<file path="src/rtl/fire_pkg.sv">
// Shared definitions for the launcher firing path: controller state encoding and the
// clock/shot-window constants that the PWM sequencer must agree on.
package fire_pkg;

    localparam int unsigned CLK_HZ              = 50000000;
    localparam int unsigned SHOT_CYCLES_DEFAULT = 50000000;

    typedef enum logic [1:0] {
        StIdle,
        StFire,
        StShot,
        StCooldown
    } fire_state_e;

endpackage

</file>
<file path="src/rtl/fire_request_ctrl_if.sv">
// Request/status bundle between the fire request controller and whoever drives it.
interface fire_request_ctrl_if;

    logic       fire_req;
    logic       arm;
    logic       reload;
    logic       shoot_pulse;
    logic       busy;
    logic       ready;
    logic [7:0] shots_left;
    logic       req_dropped;

    modport master (
        output fire_req,
        output arm,
        output reload,
        input  shoot_pulse,
        input  busy,
        input  ready,
        input  shots_left,
        input  req_dropped
    );

    modport slave (
        input  fire_req,
        input  arm,
        input  reload,
        output shoot_pulse,
        output busy,
        output ready,
        output shots_left,
        output req_dropped
    );

endinterface

</file>
<file path="src/rtl/sync_debounce.sv">
// Two-flop synchronizer followed by a debounce counter; a level change is accepted only
// after the synchronized input has disagreed with the held level for DEBOUNCE_CYCLES.
module sync_debounce #(
    parameter int unsigned DEBOUNCE_CYCLES = 500000,
    parameter int unsigned CNT_W           = 32
) (
    input  logic clk_i,
    input  logic rst_ni,
    input  logic d_i,
    output logic level_o,
    output logic rise_o
);

    logic [1:0]       sync_q;
    logic [CNT_W-1:0] cnt_q, cnt_d;
    logic             level_q, level_d;
    logic             rise_q, rise_d;

    always_comb begin
        cnt_d   = '0;
        level_d = level_q;
        rise_d  = 1'b0;
        if (sync_q[1] != level_q) begin
            if (cnt_q == CNT_W'(DEBOUNCE_CYCLES - 1)) begin
                level_d = ~level_q;
                rise_d  = ~level_q;
            end else begin
                cnt_d = cnt_q + CNT_W'(1);
            end
        end
    end

    always_ff @(posedge clk_i or negedge rst_ni) begin
        if (!rst_ni) begin
            sync_q  <= 2'b00;
            cnt_q   <= '0;
            level_q <= 1'b0;
            rise_q  <= 1'b0;
        end else begin
            sync_q  <= {sync_q[0], d_i};
            cnt_q   <= cnt_d;
            level_q <= level_d;
            rise_q  <= rise_d;
        end
    end

    assign level_o = level_q;
    assign rise_o  = rise_q;

endmodule

</file>
<file path="src/rtl/fire_request_ctrl.sv">
// Fire request front end: debounces the request, gates it with arm and magazine count,
// and issues one shoot pulse per accepted request followed by a shot + cooldown hold-off.
module fire_request_ctrl
    import fire_pkg::*;
#(
    parameter int unsigned DEBOUNCE_CYCLES = 500000,
    parameter int unsigned SHOT_CYCLES     = SHOT_CYCLES_DEFAULT,
    parameter int unsigned COOLDOWN_CYCLES = 25000000,
    parameter int unsigned MAX_SHOTS       = 4,
    parameter int unsigned CNT_W           = 32
) (
    input  logic                clock,
    input  logic                resetn,
    fire_request_ctrl_if.slave  bus
);

    localparam logic [7:0]       MaxShots    = 8'(MAX_SHOTS);
    localparam logic [CNT_W-1:0] ShotLast    = CNT_W'(SHOT_CYCLES - 1);
    localparam logic [CNT_W-1:0] CooldownLast = CNT_W'(COOLDOWN_CYCLES - 1);

    logic [1:0]       arm_sync_q;
    logic             arm_s;
    logic             fire_level;
    logic             fire_rise;
    logic             accept;

    fire_state_e      state_q;
    logic [CNT_W-1:0] timer_q;
    logic [7:0]       shots_left_q;
    logic             shoot_pulse_q;
    logic             req_dropped_q;

    sync_debounce #(
        .DEBOUNCE_CYCLES (DEBOUNCE_CYCLES),
        .CNT_W           (CNT_W)
    ) u_fire_db (
        .clk_i   (clock),
        .rst_ni  (resetn),
        .d_i     (bus.fire_req),
        .level_o (fire_level),
        .rise_o  (fire_rise)
    );

    always_ff @(posedge clock or negedge resetn) begin
        if (!resetn) begin
            arm_sync_q <= 2'b00;
        end else begin
            arm_sync_q <= {arm_sync_q[0], bus.arm};
        end
    end

    assign arm_s  = arm_sync_q[1];
    assign accept = fire_rise & fire_level;

    always_ff @(posedge clock or negedge resetn) begin
        if (!resetn) begin
            state_q       <= StIdle;
            timer_q       <= '0;
            shots_left_q  <= MaxShots;
            shoot_pulse_q <= 1'b0;
            req_dropped_q <= 1'b0;
        end else begin
            shoot_pulse_q <= 1'b0;
            req_dropped_q <= 1'b0;
            unique case (state_q)
                StIdle: begin
                    if (accept) begin
                        if (arm_s && (shots_left_q != 8'd0)) begin
                            state_q       <= StFire;
                            shoot_pulse_q <= 1'b1;
                        end else begin
                            req_dropped_q <= 1'b1;
                        end
                    end
                end
                StFire: begin
                    timer_q      <= '0;
                    shots_left_q <= shots_left_q - 8'd1;
                    state_q      <= StShot;
                end
                StShot: begin
                    if (timer_q == ShotLast) begin
                        timer_q <= '0;
                        state_q <= StCooldown;
                    end else begin
                        timer_q <= timer_q + CNT_W'(1);
                    end
                end
                StCooldown: begin
                    if (timer_q == CooldownLast) begin
                        timer_q <= '0;
                        state_q <= StIdle;
                    end else begin
                        timer_q <= timer_q + CNT_W'(1);
                    end
                end
            endcase
            // Requests never queue behind a shot in progress.
            if (accept && (state_q != StIdle)) begin
                req_dropped_q <= 1'b1;
            end
            // Reload overrides the FIRE decrement when both land in the same cycle.
            if (bus.reload) begin
                shots_left_q <= MaxShots;
            end
        end
    end

    assign bus.shoot_pulse = shoot_pulse_q;
    assign bus.req_dropped = req_dropped_q;
    assign bus.shots_left  = shots_left_q;
    assign bus.busy        = (state_q != StIdle);
    assign bus.ready       = (state_q == StIdle) && arm_s && (shots_left_q != 8'd0);

endmodule

</file>
<file path="src/flat_wrapper.sv">
// flat-port wrapper written by rule: the top's interface ports become plain ports
module fire_request_ctrl_flat import fire_pkg::*;
#(
    parameter int unsigned DEBOUNCE_CYCLES = 500000,
    parameter int unsigned SHOT_CYCLES     = SHOT_CYCLES_DEFAULT,
    parameter int unsigned COOLDOWN_CYCLES = 25000000,
    parameter int unsigned MAX_SHOTS       = 4,
    parameter int unsigned CNT_W           = 32
)
  (clock, resetn, bus_fire_req, bus_arm, bus_reload, bus_shoot_pulse, bus_busy, bus_ready, bus_shots_left, bus_req_dropped);
  fire_request_ctrl_if bus_i ();
  input  logic clock;
  input  logic resetn;
  input wire logic [$bits(bus_i.fire_req)-1:0] bus_fire_req;
  input wire logic [$bits(bus_i.arm)-1:0] bus_arm;
  input wire logic [$bits(bus_i.reload)-1:0] bus_reload;
  output wire logic [$bits(bus_i.shoot_pulse)-1:0] bus_shoot_pulse;
  output wire logic [$bits(bus_i.busy)-1:0] bus_busy;
  output wire logic [$bits(bus_i.ready)-1:0] bus_ready;
  output wire logic [$bits(bus_i.shots_left)-1:0] bus_shots_left;
  output wire logic [$bits(bus_i.req_dropped)-1:0] bus_req_dropped;
  assign bus_i.fire_req = bus_fire_req;
  assign bus_i.arm = bus_arm;
  assign bus_i.reload = bus_reload;
  assign bus_shoot_pulse = bus_i.shoot_pulse;
  assign bus_busy = bus_i.busy;
  assign bus_ready = bus_i.ready;
  assign bus_shots_left = bus_i.shots_left;
  assign bus_req_dropped = bus_i.req_dropped;
  fire_request_ctrl #(.DEBOUNCE_CYCLES(DEBOUNCE_CYCLES), .SHOT_CYCLES(SHOT_CYCLES), .COOLDOWN_CYCLES(COOLDOWN_CYCLES), .MAX_SHOTS(MAX_SHOTS), .CNT_W(CNT_W)) u_core (.clock(clock), .resetn(resetn), .bus(bus_i));
endmodule
</file>
<file path="config.mk">
export PLATFORM = asap7
export DESIGN_NAME = fire_request_ctrl_flat
export DESIGN_NICKNAME = d
export VERILOG_FILES = /design/src/rtl/fire_pkg.sv /design/src/rtl/fire_request_ctrl_if.sv /design/src/rtl/sync_debounce.sv /design/src/rtl/fire_request_ctrl.sv /design/src/flat_wrapper.sv
export SDC_FILE = /design/constraint.sdc
export NUM_CORES = 1
export LEC_CHECK = 0
export ABC_AREA = 1
export ABC_CLOCK_PERIOD_IN_PS = 589
export BUFFER_PORTS_ARGS = -buffer_cell BUFx2_ASAP7_75t_R
export CORE_MARGIN = 1.5
export CORE_UTILIZATION = 40
export CORNER = TC
export DETAILED_ROUTE_END_ITERATION = 8
export PLACE_DENSITY = 0.64
export SYNTH_ARGS = -nofsm -noshare
export SYNTH_HDL_FRONTEND = slang
export SYNTH_HIERARCHICAL = 1
export SYNTH_MINIMUM_KEEP_SIZE = 0
export SYNTH_SLANG_ARGS = --single-unit
</file>
<file path="constraint.sdc">
# times in ps, capacitances in fF
create_clock -name clock -period 589 [get_ports clock]
set_input_delay 29.45 -clock clock [delete_from_list [all_inputs] [get_ports clock]]
set_output_delay 29.45 -clock clock [all_outputs]
set_load 3 [all_outputs]
</file>
# Word level (Yosys, flattened, before mapping)
# Index checks and enable logic that the tools add are counted.
# Widths: inputs -> output; s select.
# op_classes
shifts	0
mul	0
n_lt_le_gt_ge	0
n_div	0
mux	21
n_bitwise	2
eq_ne	11
reduce_logical	11
n_addsub	3
# ops
op	count
$mux 32	4
$pmux 32 s3	1
$add 32x1->32 const B	2
$eq 32x19->1 const B	1
$eq 32x25->1 const B	1
$eq 32x26->1 const B	1
$mux 8	2
$mux 1	9
$mux 2	4
$ne 2x1->1 const B	4
$pmux 2 s4	1
$reduce_bool 8->1	1
$sub 8x1->8 const B	1
$eq 2x2->1 const B	2
$logic_and 1x1->1	4
$reduce_and 4->1	1
$reduce_bool 2->1	2
$reduce_bool 3->1	1
$eq 2x1->1 const B	1
$logic_not 2->1	1
$reduce_and 2->1	1
$and 1x1->1	1
$ne 1x1->1	1
$not 1->1	1
# totals
ram_bits	0
romBits	0
reg_bits	82
mem_count	0
output_inout_bits	12
elab_cells	58
latch_bits	0

# Logic depth before layout (Yosys ltp)
# logic_depth
depth_word	6
depth_mapped	9
depth_no_buf	9

# Hierarchy
# The synthesis kept the hierarchy.
# by_module_without_submodules
mod	n_inst	area_each_um2	cells_per_inst	seq_area_each_um2
fire_request_ctrl	1	47.647	380	17.438
sync_debounce	1	36.771	290	13.647

# Worst setup path after synthesis
# OpenSTA, ideal clock, no wires.
# synth_path
path_kind	register to register
start	register u_core.timer_q[0]
end	register u_core.timer_q[11]
period_less_slack_ps	278.6
arrival_time_ps	251.1
required_ps	561.5
stages_incl_launch_ff	9
slack_ps	310.4
cell_sequence	DFFASRHQNx1 -> NOR2x2 -> NAND2x2 -> INVx2 -> NAND2x1 -> NOR2x1 -> AOI21x1 -> NOR3x2 -> NOR2x1
# synth_via
elab_chain_cells	3
# synth_rtl
element	line	source
from (decl)	fire_request_ctrl.sv:28	logic [CNT_W-1:0] timer_q;
from (signal assigned)	fire_request_ctrl.sv:86	timer_q <= timer_q + CNT_W'(1);
from (signal assigned)	fire_request_ctrl.sv:94	timer_q <= timer_q + CNT_W'(1);
$add 32x1->32 (tied with other cells)	fire_request_ctrl.sv:86, fire_request_ctrl.sv:94	
$mux 32, on equally long branches	fire_request_ctrl.sv:90, fire_request_ctrl.sv:82	
$pmux 32 s3 (*)	fire_request_ctrl.sv:65	unique case (state_q)
# Every way passes the cells marked *; elsewhere a longest branch is shown, timed or not.
# A chain may end at the register's enable or synchronous reset.

# Final worst setup path
# layout_path
start	register u_core.state_q[1]
end	register u_core.shots_left_q[6] (netlist: u_core/bus.shots_left[6])
# layout_via
elab_chain_cells	2
# layout_rtl
element	line	source
from (decl)	fire_request_ctrl.sv:27	fire_state_e state_q;
from (signal assigned)	fire_request_ctrl.sv:57	state_q <= StIdle;
from (signal assigned)	fire_request_ctrl.sv:69	state_q <= StFire;
from (signal assigned)	fire_request_ctrl.sv:79	state_q <= StShot;
$eq 2x1->1	fire_request_ctrl.sv:65	
$reduce_bool 2->1 (no line)	--	
to (signal assigned)	fire_request_ctrl.sv:59	shots_left_q <= MaxShots;
to (signal assigned)	fire_request_ctrl.sv:78	shots_left_q <= shots_left_q - 8'd1;
to (signal assigned)	fire_request_ctrl.sv:104	shots_left_q <= MaxShots;
to (decl)	fire_request_ctrl.sv:29	logic [7:0] shots_left_q;
# Every way passes these cells.

==> results.md <==
- Maximum VDD drop: 0.0008691 V
- Min cycle time layout: 377.4 ps
- CTS sink cnt: 82
- Largest net degree at the start of global routing: 83
- Register area share after synthesis: 0.3682
- Register bit total from synthesis: between 80 and 90
- RSZ-0062 raised after global routing: false
- Yosys warning count: 34
- Layout cell share with drive strength beyond 1: 0.1584
- Largest cells by area after synthesis: DFFASRHQNx1 37%, NOR2x1 16%, NAND2x1 14%
- # port buffers: 16
- Ports: 17
- Syn avg cell area: 0.1260 um^2
- Worst slew margin: 0.5147
- RePlAce Congestion: 0.5602
- Synth unique cells: 32
- R2r setup slk: 212 ps
- Combinational share of power: 0.066
- Worst EP arrival: approximately 430 ps
- Hold Path Class: in2reg
- Critical path buffers and inverters: 2
- Via count: 5461
- Worst-path clk slew: 29 ps
- Number of diodes: 0
- Mapped cell area: 84.42 um^2
- CP Launch Type: flip-flop
- Core region area: 207.1 um^2
- Crit Path Category: reg2reg
- CP Max Fanout: 15
- Chip Width: 17.53 um
- Sw Share: 0.3369
- Hold Worst Slack: 9.958 ps
- Gates resized, CTS repair: 0
- First-pass GRT wire length: 2465 um
- Pleak: 0.06412 uW
- WHS Path Cells: 4
- M2 WL: 681 um
- TritonCTS clock tree: done
- Crit end category: flip-flop
- Pwr/cell area: about 2300 mW/mm^2
- GRT overflow: 0
- Reg2Reg Depth: 7
- Final Hold Fails: 0
- Synth top area share: 0.3682
- CTS Buf Count: 9
- Number of max-slew violations in the final report: 0
- Post-DR wirelength/cell: 1.685 um
- Clk pwr share: 0.509
- Die Ht: 17.53 um
- Worst-margin pin slew: 155.3 ps
- CP delay by family, top: simple AND/OR/NAND/NOR gates
- Row count: 53
- Final nets: 783
- Total negative slack: 0 ps
- Most frequent cells in the layout: 155 x NOR2x1, 139 x NAND2x1, 85 x INVx1, 82 x DFFASRHQNx1, 82 x TIEHIx1
- Most common cell after layout, fill and taps aside: NOR2x1
- Min setup slack post-route: 211.6 ps
- NetSw: 73.63 uW
- Area leader, netlist: DFFASRHQNx1
- Critical Path Stages: 7
- Clock Skew: 5.337 ps
- Fmax achieved: 2650 MHz
- Detailed Place HPWL: 1134 um
- Drt total wl: roughly 1500 um
- M4 WL post-DR: 102 um
- Initial core utilization: 0.4076
- Drt drc: 0
- P_int: roughly 140 uW
- H-tree depth: 3
- CTS root buf: BUFx4
- DR iter-0 viols: 66
- Filler cells: 1110
- Final ANT Viol Nets: 0
- Pre-CTS WS: 214.0 ps
- M3 WL: 692 um
- Final period utilization: 0.6407
- Post-synthesis cell count: 670
- CP max stage delay: approximately 100 ps
- Status: completed
- TritonRoute pass-1 iters: 3
- Crit path cell chain: INVx2, NOR2x1, NAND2x1, INVx1, NAND2x1, XOR2x2, NOR2x1
- Maximum buffer depth of the clock tree: 2
- Final setup viols: 0
- Critical Path RT: 639 ps
- Die Area: 307.2 um^2
- Sequential group share of total power: 0.425
- Area Growth Syn to Fin: 11.24%
- Clock latency on the worst-skew pair: 67 ps
- CP max-delay cell: DFFASRHQNx1
- # Max-Cap Violations: 0
- Vias in the first global route: 5066
- Total track usage: 0.06245
- Vias per cell: slightly above 6
[repair_timing]
item	in CTS	in global routing
endpoints found under the hold margin	75	2
setup buffers	0	0
hold buffers	9	1
[power groups by stage]
stage | sequential [uW] | clock (uW) | combinational (uW)
3_5_place_dp | 96.0 | 0 | 13.3
5_1_grt | 92.8 | 119 | 15.7
2_1_floorplan | 95.9 | 0 | 9.33
4_1_cts | 92.8 | 113 | 14.3
6_report | 92.8 | 111 | 14.4
3_3_place_gp | 96.0 | 0 | 13.3
[state kept, by name, indices dropped and copies added, names as in the netlist]
signal                    cells
u_core/u_fire_db/sync_q       2
u_core/bus.shots_left         8
u_core/u_fire_db/rise_o       1
u_core/timer_q               32
u_core/state_q                2
u_core/bus.req_dropped        1
u_core/u_fire_db/level_o      1
u_core/u_fire_db/cnt_q       32
u_core/arm_sync_q             2
u_core/bus.shoot_pulse        1
[routing by layer]
layer,GRT usage,vias up,share of wire
M7,0,-,0
M6,0,0,0
M5,0.01371,0,0.014
M4,0.01496,18,0.068
M3,0.1165,214,0.46
M2,0.1606,3043,0.45
M1,-,2186,-
[worst min-delay path: stages]
cell   delay [ps]
BUFx2          15
BUFx2          17
BUFx2          17
BUFx2          17
[kinds of logic after synthesis]
kind of cell    Yosys count  synth area share
compound gates           82            0.1062
xor+xnor                 19           0.03610
simple gates            386            0.4275
other cells               2          0.001036
flops                    82            0.3682
buf+inv                  99           0.06097
[path summary, 6_finish.rpt]
check                                                     start                                    to
max                               u_core/state_q[1]$_DFFE_PN0P_  u_core/bus.shots_left[6]$_DFFE_PN0P_
max reg2reg                       u_core/state_q[1]$_DFFE_PN0P_  u_core/bus.shots_left[6]$_DFFE_PN0P_
max in group asynchronous                                resetn  u_core/bus.shots_left[2]$_DFFE_PN1P_
min in group asynchronous                                resetn        u_core/timer_q[16]$_DFFE_PN0P_
min reg2reg                u_core/u_fire_db/sync_q[0]$_DFF_PN0_  u_core/u_fire_db/sync_q[1]$_DFF_PN0_
min                                                bus_fire_req  u_core/u_fire_db/sync_q[0]$_DFF_PN0_
[through the flow]
| step | cell area, um^2 | std cells | util | total power, uW |
|---|---|---|---|---|
| floorplan | 87.92 | 750 | - | 105.2 |
| global placement | 91.13 | 863 | 0.4400 | 109.3 |
| detailed placement | 91.13 | 863 | 0.4400 | 109.3 |
| CTS | 93.84 | 888 | 0.4531 | 220.5 |
| global route | 93.91 | 889 | 0.4535 | 227.6 |
| finish | 93.91 | 889 | 0.4535 | 218.6 |
[Yosys cell counts]
master	n
AND2x4	1
XNOR2x2	7
XOR2x2	12
NAND3x1	12
OR4x1	2
NOR3x2	1
NAND2x1	139
NOR2x1	155
DFFASRHQNx1	82
AO32x1	2
BUFx3	1
INVx2	4
AO21x1	15
TIEHIx1	2
NOR2x2	11
OAI21x1	37
NOR3x1	2
AOI21x1	11
BUFx2	4
BUFx12f	1
AOI22x1	1
NAND2x2	6
AND4x1	1
BUFx4f	1
BUFx6f	3
OAI22x1	1
AND2x2	22
AND3x1	25
INVx1	85
OA21x2	15
OR3x1	7
OR2x2	2
[area by class of cell]
class	instances	area, um^2	share of cell area
Multi-Input combinational cell	487	48.10	0.5122
Sequential cell	82	31.08	0.3310
Clock inverter	4	0.5832	0.006210
Timing Repair Buffer	27	2.041	0.02174
Clock buffer	12	1.473	0.01568
Inverter	89	3.951	0.04207
Tap cell	106	3.091	0.03291
Tie cell	82	3.587	0.03819
Note: power is estimated with default switching activity, not from simulation.
